$ cat src/rtl/range_clip_cell_if.sv
// range_clip_cell_if: one link of the range-clip chain (range handshake, config-done level, sum token).
interface range_clip_cell_if #(
    parameter int RANGE_WIDTH = 49,
    parameter int SUM_WIDTH   = 56
);
    logic                   valid;
    logic                   ready;
    logic [RANGE_WIDTH-1:0] lo;
    logic [RANGE_WIDTH-1:0] hi;
    logic                   conf_done;
    logic                   sum_valid;
    logic [SUM_WIDTH-1:0]   sum;
    modport master (output valid, lo, hi, conf_done, sum_valid, sum, input ready);
    modport slave  (input valid, lo, hi, conf_done, sum_valid, sum, output ready);
endinterface

$ cat src/rtl/range_clip_cell.sv
// range_clip_cell: one systolic stage that keeps a range, clips passing ranges against it and adds its size to the sum token.
// Optional RANGE_CLIP_CELL_DEBUG_EN adds dbg_drop_cnt_o, a saturating count of dropped inputs.
module range_clip_cell #(
    parameter int RANGE_WIDTH = 49,
    parameter int SUM_WIDTH   = 56
) (
    input logic clk,
    input logic rst_n,
    range_clip_cell_if.slave  up_i,
    range_clip_cell_if.master down_o
`ifdef RANGE_CLIP_CELL_DEBUG_EN
    ,
    output logic [15:0] dbg_drop_cnt_o
`endif
);
    localparam int RW = RANGE_WIDTH;
    localparam int SW = SUM_WIDTH;
    typedef enum logic [1:0] {IDLE, SPLIT, DONE} state_t;
    state_t state_q, state_d;
    logic occ_q, occ_d, dv_q, dv_d, dcd_q, dcd_d, dsv_q, dsv_d;
    logic [RW-1:0] st_lo_q, st_lo_d, st_hi_q, st_hi_d;
    logic [RW-1:0] pend_lo_q, pend_lo_d, pend_hi_q, pend_hi_d;
    logic [RW-1:0] dlo_q, dlo_d, dhi_q, dhi_d;
    logic [SW-1:0] dsum_q, dsum_d, size;
    logic free, acc, bad, dis, left, right, drop;
    assign free  = !dv_q || down_o.ready;
    assign acc   = up_i.valid && up_i.ready;
    assign bad   = up_i.lo > up_i.hi;
    assign dis   = up_i.hi < st_lo_q || up_i.lo > st_hi_q;
    assign left  = up_i.lo < st_lo_q;
    assign right = up_i.hi > st_hi_q;
    // Size is widened before the +1 so a full-width range cannot wrap.
    assign size  = occ_q ? {{(SW-RW){1'b0}}, st_hi_q - st_lo_q} + SW'(1) : '0;
    always_comb begin
        state_d   = state_q;
        occ_d     = occ_q;
        st_lo_d   = st_lo_q;
        st_hi_d   = st_hi_q;
        pend_lo_d = pend_lo_q;
        pend_hi_d = pend_hi_q;
        dv_d      = dv_q && !down_o.ready;
        dlo_d     = dlo_q;
        dhi_d     = dhi_q;
        dcd_d     = dcd_q;
        drop      = 1'b0;
        case (state_q)
            IDLE: begin
                if (acc) begin
                    if (bad) begin
                        drop = 1'b1;
                    end else if (!occ_q) begin
                        occ_d   = 1'b1;
                        st_lo_d = up_i.lo;
                        st_hi_d = up_i.hi;
                    end else if (dis) begin
                        dv_d  = 1'b1;
                        dlo_d = up_i.lo;
                        dhi_d = up_i.hi;
                    end else if (left) begin
                        dv_d  = 1'b1;
                        dlo_d = up_i.lo;
                        dhi_d = st_lo_q - RW'(1);
                        if (right) begin
                            pend_lo_d = st_hi_q + RW'(1);
                            pend_hi_d = up_i.hi;
                            state_d   = SPLIT;
                        end
                    end else if (right) begin
                        dv_d  = 1'b1;
                        dlo_d = st_hi_q + RW'(1);
                        dhi_d = up_i.hi;
                    end else begin
                        drop = 1'b1;
                    end
                end else if (up_i.conf_done && !dv_q) begin
                    state_d = DONE;
                    dcd_d   = 1'b1;
                end
            end
            SPLIT: begin
                if (free) begin
                    dv_d    = 1'b1;
                    dlo_d   = pend_lo_q;
                    dhi_d   = pend_hi_q;
                    state_d = IDLE;
                end
            end
            default: ;
        endcase
    end
    assign dsv_d  = state_q == DONE && up_i.sum_valid;
    assign dsum_d = dsv_d ? up_i.sum + size : dsum_q;
    always_ff @(posedge clk or negedge rst_n) begin
        if (!rst_n) begin
            state_q   <= IDLE;
            occ_q     <= 1'b0;
            st_lo_q   <= '0;
            st_hi_q   <= '0;
            pend_lo_q <= '0;
            pend_hi_q <= '0;
            dv_q      <= 1'b0;
            dlo_q     <= '0;
            dhi_q     <= '0;
            dcd_q     <= 1'b0;
            dsv_q     <= 1'b0;
            dsum_q    <= '0;
        end else begin
            state_q   <= state_d;
            occ_q     <= occ_d;
            st_lo_q   <= st_lo_d;
            st_hi_q   <= st_hi_d;
            pend_lo_q <= pend_lo_d;
            pend_hi_q <= pend_hi_d;
            dv_q      <= dv_d;
            dlo_q     <= dlo_d;
            dhi_q     <= dhi_d;
            dcd_q     <= dcd_d;
            dsv_q     <= dsv_d;
            dsum_q    <= dsum_d;
        end
    end
    assign up_i.ready       = rst_n && state_q == IDLE && free && !up_i.conf_done;
    assign down_o.valid     = dv_q;
    assign down_o.lo        = dlo_q;
    assign down_o.hi        = dhi_q;
    assign down_o.conf_done = dcd_q;
    assign down_o.sum_valid = dsv_q;
    assign down_o.sum       = dsum_q;
`ifdef RANGE_CLIP_CELL_DEBUG_EN
    logic [15:0] drop_cnt_q;
    always_ff @(posedge clk or negedge rst_n) begin
        if (!rst_n) drop_cnt_q <= '0;
        else if (drop && drop_cnt_q != 16'hFFFF) drop_cnt_q <= drop_cnt_q + 16'd1;
    end
    assign dbg_drop_cnt_o = drop_cnt_q;
`else
    logic unused_drop;
    assign unused_drop = drop;
`endif
endmodule

$ cat src/flat_wrapper.sv
// flat-port wrapper written by rule: the top's interface ports become plain ports
module range_clip_cell_flat 
#(
    parameter int RANGE_WIDTH = 49,
    parameter int SUM_WIDTH   = 56
)
  (clk, rst_n, up_i_valid, up_i_lo, up_i_hi, up_i_conf_done, up_i_sum_valid, up_i_sum, up_i_ready, down_o_valid, down_o_lo, down_o_hi, down_o_conf_done, down_o_sum_valid, down_o_sum, down_o_ready);
  range_clip_cell_if #(.RANGE_WIDTH(RANGE_WIDTH), .SUM_WIDTH(SUM_WIDTH)) up_i_i ();
  range_clip_cell_if #(.RANGE_WIDTH(RANGE_WIDTH), .SUM_WIDTH(SUM_WIDTH)) down_o_i ();
  input logic clk;
  input logic rst_n;
  input wire logic [$bits(up_i_i.valid)-1:0] up_i_valid;
  input wire logic [$bits(up_i_i.lo)-1:0] up_i_lo;
  input wire logic [$bits(up_i_i.hi)-1:0] up_i_hi;
  input wire logic [$bits(up_i_i.conf_done)-1:0] up_i_conf_done;
  input wire logic [$bits(up_i_i.sum_valid)-1:0] up_i_sum_valid;
  input wire logic [$bits(up_i_i.sum)-1:0] up_i_sum;
  output wire logic [$bits(up_i_i.ready)-1:0] up_i_ready;
  output wire logic [$bits(down_o_i.valid)-1:0] down_o_valid;
  output wire logic [$bits(down_o_i.lo)-1:0] down_o_lo;
  output wire logic [$bits(down_o_i.hi)-1:0] down_o_hi;
  output wire logic [$bits(down_o_i.conf_done)-1:0] down_o_conf_done;
  output wire logic [$bits(down_o_i.sum_valid)-1:0] down_o_sum_valid;
  output wire logic [$bits(down_o_i.sum)-1:0] down_o_sum;
  input wire logic [$bits(down_o_i.ready)-1:0] down_o_ready;
  assign up_i_i.valid = up_i_valid;
  assign up_i_i.lo = up_i_lo;
  assign up_i_i.hi = up_i_hi;
  assign up_i_i.conf_done = up_i_conf_done;
  assign up_i_i.sum_valid = up_i_sum_valid;
  assign up_i_i.sum = up_i_sum;
  assign up_i_ready = up_i_i.ready;
  assign down_o_valid = down_o_i.valid;
  assign down_o_lo = down_o_i.lo;
  assign down_o_hi = down_o_i.hi;
  assign down_o_conf_done = down_o_i.conf_done;
  assign down_o_sum_valid = down_o_i.sum_valid;
  assign down_o_sum = down_o_i.sum;
  assign down_o_i.ready = down_o_ready;
  range_clip_cell #(.RANGE_WIDTH(RANGE_WIDTH), .SUM_WIDTH(SUM_WIDTH)) u_core (.clk(clk), .rst_n(rst_n), .up_i(up_i_i), .down_o(down_o_i));
endmodule
$ cat config.mk
export PLATFORM = ihp-sg13g2
export DESIGN_NAME = range_clip_cell_flat
export DESIGN_NICKNAME = d
export VERILOG_FILES = /design/src/rtl/range_clip_cell_if.sv /design/src/rtl/range_clip_cell.sv /design/src/flat_wrapper.sv
export SDC_FILE = /design/constraint.sdc
export NUM_CORES = 1
export LEC_CHECK = 0
export BUFFER_PORTS_ARGS = -buffer_cell sg13g2_buf_2
export CORE_ASPECT_RATIO = 0.8
export CORE_MARGIN = 25
export CORE_UTILIZATION = 51
export DETAILED_ROUTE_END_ITERATION = 6
export MAX_ROUTING_LAYER = Metal4
export PLACE_DENSITY = 0.71
export SYNTH_ARGS = -nofsm -noshare
export SYNTH_HDL_FRONTEND = slang
export SYNTH_SLANG_ARGS = --single-unit
$ cat constraint.sdc
create_clock -name clk -period 11.4 [get_ports clk]
set_clock_uncertainty 0.2 [all_clocks]
set_input_delay 1.14 -clock clk [delete_from_list [all_inputs] [get_ports clk]]
set_output_delay 1.14 -clock clk [all_outputs]
set_load 0.01 [all_outputs]
=== Word-level counts from Yosys, hierarchy flattened ===
Cells that the tools add are included.

* Bits of input ports: 160
* Output and inout port bits: 158
* Register bits: 356
* Logic and storage cells: 93

* Magnitude comparators: 5
* Reduce and logical (&&, ||, !) cells: 20
* Equality and inequality tests: 13
* $add $sub $neg: 5
* Bitwise operators: 4
* Multiplexer cells: 34

{| class="wikitable"
|+ Operator list
! cell !! count
|-
| $mux 49 || 14
|-
| $pmux 49 s2 || 2
|-
| $gt 49x49->1 || 3
|-
| $lt 49x49->1 || 2
|-
| $add 56x56->56 || 1
|-
| $mux 56 || 1
|-
| $add 49x1->50 const B || 1
|-
| $add 49x1->49 const B || 1
|-
| $sub 49x1->49 const B || 1
|-
| $sub 49x49->49 || 1
|-
| $mux 2 || 8
|-
| $ne 3x3->1 const B || 4
|-
| $reduce_and 8->1 || 1
|-
| $logic_and 1x1->1 || 7
|-
| $mux 1 || 7
|-
| $reduce_and 7->1 || 1
|-
| $ne 2x1->1 const B || 3
|-
| $reduce_and 3->1 || 2
|-
| $reduce_and 6->1 || 1
|-
| $ne 4x1->1 const B || 1
|-
| $not 1->1 || 4
|-
| $pmux 2 s2 || 1
|-
| $reduce_and 4->1 || 1
|-
| $logic_not 1->1 || 3
|-
| other kinds (9) || 10
|}

=== Logic depth before layout (Yosys ltp) ===
Gate-level depths: netlist (run 1).

* Depth in word-level cells: 9
* Depth in mapped cells: 39

=== Worst setup path after synthesis (run 1) ===
Ideal clock, no wire load.

* Path kind: input to register
* From: in up_i_sum[0]
* To: reg u_core.dsum_q[51] (netlist: u_core.down_o.sum[51])
* Cell stages on the path: 33
* Setup slack: 6671 ps
* Data arrival time: 4403 ps
* Setup time: 126 ps
* Data required time: 11074 ps
* Buffers on the path: 9
* Cells stage by stage: buf_1 -> nor2_1 -> o21ai_1 -> nand3_1 -> o21ai_1 -> buf_1 -> a21o_1 -> a221oi_1 -> a21oi_1 -> a22oi_1 -> buf_2 -> a22oi_1 -> buf_2 -> o21ai_1 -> buf_2 -> o21ai_1 -> a221oi_1 -> buf_2 -> o21ai_1 -> buf_2 -> nor4_2 -> nor3_1 -> nor4_2 -> o21ai_1 -> nand3_1 -> buf_2 -> a21oi_2 -> o21ai_1 -> a221oi_1 -> buf_4 -> o21ai_1 -> xnor2_1 -> o21ai_1

* Word-level cells in the longest chain between the ends: 1

{| class="wikitable"
|+ RTL lines
! element !! RTL line !! source
|-
| start, declared || flat_wrapper.sv:17 || <nowiki>input wire logic [$bits(up_i_i.sum)-1:0] up_i_sum;</nowiki>
|-
| $add 56x56->56 || range_clip_cell.sv:92 || <nowiki>assign dsum_d = dsv_d ? up_i.sum + size : dsum_q;</nowiki>
|-
| end signal, assigned || range_clip_cell.sv:119 || <nowiki>dsum_q <= dsum_d;</nowiki>
|-
| end, declared || range_clip_cell.sv:24 || <nowiki>logic [SW-1:0] dsum_q, dsum_d, size;</nowiki>
|}

No other way between the ends.
A chain may end at the register's enable or synchronous reset.

=== Worst setup path in the final report (run 1) ===
* From: reg u_core.st_lo_q[0]
* To: reg u_core.dsum_q[53] (netlist: u_core.down_o.sum[53])

* Word-level cells in the longest chain between the ends: 4

{| class="wikitable"
|+ RTL lines
! element !! RTL line !! source
|-
| start, declared || range_clip_cell.sv:21 || <nowiki>logic [RW-1:0] st_lo_q, st_lo_d, st_hi_q, st_hi_d;</nowiki>
|-
| start signal, assigned || range_clip_cell.sv:110 || <nowiki>st_lo_q <= st_lo_d;</nowiki>
|-
| $sub 49x49->49 || range_clip_cell.sv:33 || <nowiki>assign size = occ_q ? {{(SW-RW){1'b0}}, st_hi_q - st_lo_q} + SW'(1) : '0;</nowiki>
|-
| $add 49x1->50 || range_clip_cell.sv:33 ||
|-
| $mux 56 || range_clip_cell.sv:33 ||
|-
| $add 56x56->56 || range_clip_cell.sv:92 ||
|}

No other way between the ends.

==> metrics, run 1 <==
ys flop type=dfrbpq_1; drt via density=6.717; share of the synthesized area in the top cell type=0.3113; total wire length=143200 microns; Initial Util=0.5134; Reg clk slew, reported paths=0.03 ns; Final nets=4610; post-layout instance area=59510 sq um; peak supply drop=0.002526 V; Post-CTS Setup Inserts=0; die area=145700 sq um; FP Rows=78; final hold slack=0.07822 ns; fin crit period=6.177 ns; fillers=6304; largest net degree at the start of global routing=9; clk sinks=356; First-pass DRT Iterations=5; Clock Latency Late Sink=0.29 ns; endpoints failing hold=0; setup tns final=0 ns; achievable frequency=161.9 MHz; final global-route overflow total=0; Distinct cells, synth=36; post-layout util=0.5454; Arrival @ worst endpoint=6.14 ns; Yosys warning count=1; status=finished, final reports clean; port bufs=317; CTS root buf=buf_16; leading area contributor after synthesis=dfrbpq_1; DRT antenna net count=0; Longest Clk Path Bufs=3; count leader, synth=nand2_1; Ant. Diodes=0; total CTS buffers=54; TritonCTS clock tree=done; Final period util=0.5419; RD Place Congestion=0.6850; vias in the first global route=30.42k; Worst setup EP type=flip-flop; Ports=318; max-fanout violation count=0; Critical Path Fanout Max=8; max-cap violation count=0; post-DP HPWL=118600 microns; Final Max Tran Viols=0; post-cts sizing count=0; Post-synth top cells=nand2_1, o21ai_1, buf_1, dfrbpq_1, a21oi_1; Initial DRC Count=1806; P per Cell Area=52.01 nW/um^2; critical path startpoint category=flip-flop; WS Path Type=reg2reg; syn nets=4422; post-synthesis sequential area ratio=0.3113; Die H=346.4 microns; CTS Hold Buffers Added=0; Worst EP required=11.36 ns; Pleak=3392 nW; Post-Synthesis Cells=4262; setup violators final=0; Total GRT Usage=0.1693; P&R area growth vs syn=6.228%; Avg Inst Size Synth=13.14 sq um; drt drc=0; CTS H-tree depth=3; first-pass GRT wire length=212700 microns; num tapcells=0; Cell Area, Synth=56020 sq um; Vias=29.91k; largest cells by area after synthesis=dfrbpq_1, o21ai_1, xnor2_1; RSZ-0062 raised after global routing=no; Max transition margin=0.7066; WL/cell=32.17 microns; initial antenna violation count=0; Min-Delay Path Class=reg2reg; Die X-Extent=420.6 microns; Synth Register Bits=356; Tightest Pin Transition=0.7358 ns; share of cells above drive strength 1=0.09187; core footprint=109100 sq um; Cell Area, Placed=56910 sq um
==> per-layer routing <==
metal	up-vias	routed length (microns)	GRT usage
Metal5	-	0	-
Metal3	733	75880	0.2383
Metal2	14130	62270	0.2505
Metal4	0	5067	0.002081
Metal1	15040	-	-
==> logic make-up (layout without fill, tap and decap cells) <==
logic type,after synthesis,after routing,share of synthesized area
AND/OR/NAND/NOR,1603,1603,0.2531
AO/OA/AOI/OAI,1025,1025,0.1817
buffers and inverters,728,918,0.09885
XOR/XNOR,356,356,0.09225
flip-flops,356,356,0.3113
multiplexers,194,194,0.06284
==> final cells by class <==
| type | instances | area, sq um | area share |
|---|---|---|---|
| multi-input combinational | 3178 | 33040 | 0.5553 |
| clock inverter | 1 | 10.89 | 0.0001829 |
| clock buffer | 57 | 2586 | 0.04345 |
| timing repair buffer | 645 | 5256 | 0.08833 |
| inverter | 215 | 1174 | 0.01973 |
| sequential | 356 | 17440 | 0.2931 |
==> critical path, stage by stage, from the launching register on <==
cell      delay [ns]
dfrbpq_1        0.27
nand2b_2        0.17
a221oi_1        0.35
nor3_2          0.16
o21ai_1         0.25
buf_1           0.24
nand3_1         0.14
a221oi_1        0.35
buf_1           0.24
o21ai_1         0.26
a221oi_1        0.20
o21ai_1         0.22
a21oi_1         0.17
nor3_1          0.07
nor4_1          0.59
and2_1          0.23
nand4_1         0.33
nor3_2          0.21
or2_1           0.13
and2_1          0.11
nand2_1         0.11
a21oi_1         0.09
or2_1           0.09
a22oi_1         0.08
a221oi_1        0.40
o21ai_1         0.15
xor2_1          0.12
o21ai_1         0.10
==> registers in the layout, indices dropped and copies added (netlist names) <==
register                 flops
u_core.pend_hi_q            49
u_core.down_o.lo            49
u_core.st_lo_q              49
u_core.st_hi_q              49
u_core.occ_q                 1
u_core.down_o.hi            49
u_core.pend_lo_q            49
u_core.down_o.sum_valid      1
u_core.down_o.sum           56
u_core.down_o.conf_done      1
u_core.state_q               2
u_core.down_o.valid          1
==> power by group <==
group	switching [mW]	total [mW]	internal (mW)
clock	0.401	1.13	0.728
combinational	0.168	0.275	0.106
sequential	0.0104	1.69	1.68
total	0.579	3.09	2.51
==> final timing paths <==
check | cells past startpoint | slack [ns] | to | start
setup / recovery | 27 | 5.22 | u_core.down_o.sum[53] | u_core.st_lo_q[0]
hold / removal | 2 | 0.08 | u_core.down_o.sum[47] | u_core.down_o.sum[47]
setup reg to reg | 27 | 5.22 | u_core.down_o.sum[53] | u_core.st_lo_q[0]
hold reg to reg | 2 | 0.08 | u_core.down_o.sum[47] | u_core.down_o.sum[47]
max in group asynchronous | 7 | 8.31 | u_core.down_o.lo[12] | rst_n
min in group asynchronous | 1 | 0.91 | u_core.down_o.lo[35] | rst_n
==> through the flow <==
step	std cells	power [mW]	setup slack, ns
after CTS	4452	3.093	5.296
after floorplan	4262	1.861	6.671
final	4452	3.095	5.223
after global placement	4394	1.970	5.216
after global routing	4452	3.168	4.592
after detailed placement	4394	1.974	5.038
==> placed cells by master (no fill, tap or decap), types with 154 or more instances in the layout <==
cell type / Yosys / routed
a21oi_1: 295 / 295
buf_1: 370 / 328
buf_2: 93 / 317
dfrbpq_1: 356 / 356
inv_1: 213 / 213
mux2_1: 194 / 194
nand2_1: 480 / 480
nand2b_1: 154 / 154
nor2_1: 253 / 253
o21ai_1: 473 / 473
xnor2_1: 258 / 258
Power figures use the tool's default switching activity.
==> run 2: changes to the inputs <==
- PLACE_DENSITY: 0.71 -> 0.73
- clock period: 11.4 -> 5.3 ns (I/O delays scaled with it)
==> run 2 against run 1 <==
Die area unchanged. Clock-buffer cell count unchanged. First-iteration DRC count is 13% higher. Design area grew 1.8%. Combinational power grew 120%. Setup slack lost 5.0 ns. Sequential share of layout area decreased by 0.52 points. Via count rose by 2.2%. Non-clock buffer count rose by 109. Clock power increased by 120%. Hold slack got worse by 0.00091 ns. Power grew 120%. Critical endpoint is now u_core.pend_hi_q[27]. Largest cell class unchanged.
==> metrics, run 2 (synthesis results as in run 1) <==
Pleak=3326 nW; commonest non-fill, non-tap cell in the layout=nand2_1; achievable frequency=197.5 MHz; drt via density=6.701; Clock Latency Late Sink=0.30 ns; Min-Delay Path Class=reg2reg; final global-route overflow total=0; CP max-delay cell=and2_1; most frequent cells in the layout=nand2_1, o21ai_1, buf_1, dfrbpq_1, buf_2; Final period util=0.9551; core footprint=109100 sq um; endpoints failing hold=0; post-layout instance area=60580 sq um; die area=145700 sq um; DR WL Metal3=75470 microns; cell family with the largest share of critical-path delay=simple AND/OR/NAND/NOR gates; Critical Path Fanout Max=8; Total Power=6.673 mW; routed wl Metal4=5695 microns; Initial DRC Count=2046; CTS root buf=buf_16; vias in the first global route=30.55k; setup violators final=0; Cell Area, Placed=57580 sq um; Largest register FFs=56; Die H=346.4 microns; Max transition margin=0.7119; Final Max Tran Viols=0; max-fanout violation count=0; Initial Util=0.5134; post-DP HPWL=119600 microns; Tightest Pin Transition=0.7225 ns; CTS H-tree depth=3; Vias=30.57k; setup tns final=0 ns; num tapcells=0; Final nets=4719; drt drc=0; final hold slack=0.07731 ns; largest net degree at the start of global routing=9; CP bufs+invs=4; Die X-Extent=420.6 microns; CP max stage delay=0.36 ns; status=finished, final reports clean; RD Place Congestion=0.6788; max-cap violation count=0; fin crit period=5.062 ns; critical path startpoint category=flip-flop; P&R area growth vs syn=8.129%; RSZ-0062 raised after global routing=yes; WL/cell=31.82 microns; Worst EP required=5.27 ns; peak supply drop=0.006021 V; first-pass GRT wire length=213600 microns; clk sinks=356; Arrival @ worst endpoint=5.03 ns; share of cells above drive strength 1=0.1026; DRT antenna net count=0; total CTS buffers=54; Worst setup EP type=flip-flop; First-pass DRT Iterations=7; FP Rows=78; Metal2 Wirelength=64010 microns; P per Cell Area=110.2 nW/um^2; WS Path Type=reg2reg; Ports=318; Total GRT Usage=0.1702; port bufs=317; total wire length=145200 microns; TritonCTS clock tree=done; Longest Clk Path Bufs=3; CTS Hold Buffers Added=0; initial antenna violation count=1; Reg clk slew, reported paths=0.03 ns
-- run 2: cell count changes in the layout (fill, tap and decap cells not counted), sizes merged --
cell       delta
antennanp     +1
buf         +109
-- run 2: area by class of cell --
class | count | area (sq um)
antenna | 1 | 5.443
clock buffer | 57 | 2586
clock inverter | 1 | 10.89
fill | 6325 | 48540
inverter | 215 | 1174
multi-input combinational | 3178 | 33130
sequential | 356 | 17440
timing repair buffer | 754 | 6234
-- run 2: per-layer routing --
layer	share of wire	global-route usage	up-vias
Metal1	-	-	15250
Metal2	0.44	0.2530	14410
Metal3	0.52	0.2373	914
Metal4	0.039	0.004077	0
Metal5	0	-	-
-- run 2: worst paths after layout --
path,start,end,cells after the start,slack [ns]
worst min register to register,u_core.down_o.lo[36],u_core.down_o.lo[36],2,0.08
max in group asynchronous,rst_n,u_core.st_hi_q[2],7,2.74
min in group asynchronous,rst_n,u_core.pend_lo_q[36],1,0.37
worst max register to register,u_core.st_lo_q[0],u_core.pend_hi_q[27],27,0.24
worst max-delay path,u_core.st_lo_q[0],u_core.pend_hi_q[27],27,0.24
worst min-delay path,u_core.down_o.lo[36],u_core.down_o.lo[36],2,0.08
-- run 2: repair_timing --
item	CTS	global route
setup buffers	0	39
setup endpoints to repair	0	29
endpoints found under the hold margin	0	0
gates resized for setup	0	17
-- run 2: tightest hold or removal path: stages, from the launching register on --
cell	delay, ns
dfrbpq_1	0.17
nand2_1	0.03
o21ai_1	0.04
-- run 2: power breakdown --
group | switching (mW) | total [mW] | internal, mW
registers | 0.0231 | 3.63 | 3.61
clock network | 0.871 | 2.44 | 1.57
logic | 0.370 | 0.601 | 0.230
-- run 2: stage by stage --
| stage | setup WS, ns | std cells | util |
|---|---|---|---|
| 3_3_place_gp | 0.2142 | 4464 | 0.5277 |
| 6_report | 0.2379 | 4562 | 0.5552 |
| 5_1_grt | -0.04509 | 4562 | 0.5552 |
| 4_1_cts | 0.01269 | 4522 | 0.5515 |
| 3_5_place_dp | 0.03018 | 4464 | 0.5277 |
| 2_1_floorplan | 0.7065 | 4262 | - |
==> run 3: changes to the inputs <==
- clock period: 5.3 -> 4.2 ns (I/O delays scaled with it)
==> run 3 against run 2 <==
The flow now finishes with violations (setup timing). Combinational power grew 36%. Routed wire length grew 7.3%. Critical path depth grew 5. Design area grew 12%. First-iteration DRC count grew 32%. Register-to-register slack lost 0.74 ns. Sequential power grew 26%. Sequential cell count is the same. Cell count grew 13%. Hold slack is essentially flat. Clock-buffer cell count is the same. Critical path type unchanged. Critical endpoint is now u_core.down_o.sum[52]. Largest cell class unchanged.
==> metrics, run 3 (synthesis results as in run 1) <==
status=finished, violations left; failing checks=setup timing; max-fanout violation count=0; achievable frequency=212.6 MHz; Clock Latency Late Sink=0.30 ns; post-DP HPWL=124200 microns; TritonCTS clock tree=done; total CTS buffers=54; max-cap violation count=0; Vias=33.35k; Initial Util=0.5134; CP max stage delay=0.24 ns; die area=145700 sq um; Total GRT Usage=0.1807; Final Max Tran Viols=0; Max transition margin=0.6872; DRT antenna net count=0; final global-route overflow total=0; fin crit period=4.704 ns; P per Cell Area=125.0 nW/um^2; Arrival @ worst endpoint=4.67 ns; Worst EP required=4.17 ns; share of cells above drive strength 1=0.1518; CP max-delay cell=a221oi_1; CTS Hold Buffers Added=0; Min-Delay Path Class=reg2reg; critical path startpoint category=flip-flop; worst slack, placed=-0.4478 ns; Tightest Pin Transition=0.7843 ns; RD Place Congestion=0.7081; Worst setup EP type=flip-flop; most frequent cells in the layout=buf_1, o21ai_1, buf_2, nand2_1, dfrbpq_1; FP Rows=78; Placed Instances=4960; Reg clk slew, reported paths=0.03 ns; Register-to-Register Setup Slack=-0.50 ns; vias in the first global route=32.71k; core footprint=109100 sq um; WL/cell=30.23 microns; Critical Path Fanout Max=6; Finished Layout Cells=5152; Final period util=1.120; CTS root buf=buf_16; CTS H-tree depth=3; Setup WS post-layout=-0.5037 ns; clk sinks=356; drt drc=0; setup violators final=20; commonest non-fill, non-tap cell in the layout=buf_1; Largest register FFs=56; port bufs=317; WS Path Type=reg2reg; Die X-Extent=420.6 microns; num tapcells=0; Initial DRC Count=2699; peak supply drop=0.005382 V; total wire length=155800 microns; Total Power=8.484 mW; P&R area growth vs syn=21.16%; Pleak=3007 nW; Ant. Diodes=0; Final nets=5310; Longest Clk Path Bufs=3; drt via density=6.473; first-pass GRT wire length=227900 microns; First-pass DRT Iterations=7; largest net degree at the start of global routing=9; endpoints failing hold=0; initial antenna violation count=0; Ports=318; RSZ-0062 raised after global routing=yes; Die H=346.4 microns; setup tns final=-5.854 ns
run 3: worst max-delay path: cells and delay by family, from the launching register on:
family / cells / cell delay (ns)
compound gates: 12 / 1.78
simple gates: 10 / 1.07
buf+inv: 7 / 0.95
xor+xnor: 2 / 0.28
flops: 1 / 0.17
mux: 1 / 0.12
run 3: final cells by class:
cell class | instances | area, sq um
Multi-Input combinational cell | 3178 | 33850
Inverter | 215 | 1174
Clock buffer | 57 | 2586
Timing Repair Buffer | 1345 | 12810
Clock inverter | 1 | 10.89
Fill cell | 5796 | 41240
Sequential cell | 356 | 17450
run 3: metal layers:
metal / global-route usage / routed length [microns] / up-vias
Metal1: - / - / 16440
Metal2: 0.2940 / 71970 / 15460
Metal3: 0.2265 / 72810 / 1448
Metal4: 0.01035 / 10960 / 0
Metal5: - / 0 / -
run 3: path summary, 6_finish.rpt:
kind                                             from  depth (start not counted)                    end
worst max-delay path                u_core.st_hi_q[0]                         32  u_core.down_o.sum[52]
worst min-delay path            u_core.down_o.sum[15]                          2  u_core.down_o.sum[15]
worst max register to register      u_core.st_hi_q[0]                         32  u_core.down_o.sum[52]
worst min register to register  u_core.down_o.sum[15]                          2  u_core.down_o.sum[15]
max in group asynchronous                       rst_n                          8   u_core.down_o.sum[6]
min in group asynchronous                       rst_n                          1   u_core.down_o.lo[42]
run 3: through the flow:
step	cell area, sq um	hold WS [ns]	util
6_report	67880	0.07771	0.6221
5_1_grt	67880	0.06571	0.6221
4_1_cts	65620	0.06226	0.6014
3_5_place_dp	61970	0.07484	0.5679
3_3_place_gp	61970	0.07074	0.5679
2_1_floorplan	56070	0.07924	-
run 3: what timing repair did:
| action | 4_1_cts | 5_1_grt |
|---|---|---|
| pin swaps | 84 | 143 |
| cloned | 0 | 0 |
| setup buffers | 124 | 111 |
| endpoints found under the setup margin | 81 | 233 |
| gates resized for setup | 42 | 292 |
run 3: where the power goes:
part	internal [mW]	total [mW]	switching, mW
Clock	1.98	3.08	1.11
Sequential	4.56	4.58	0.0287
Combinational	0.327	0.816	0.489
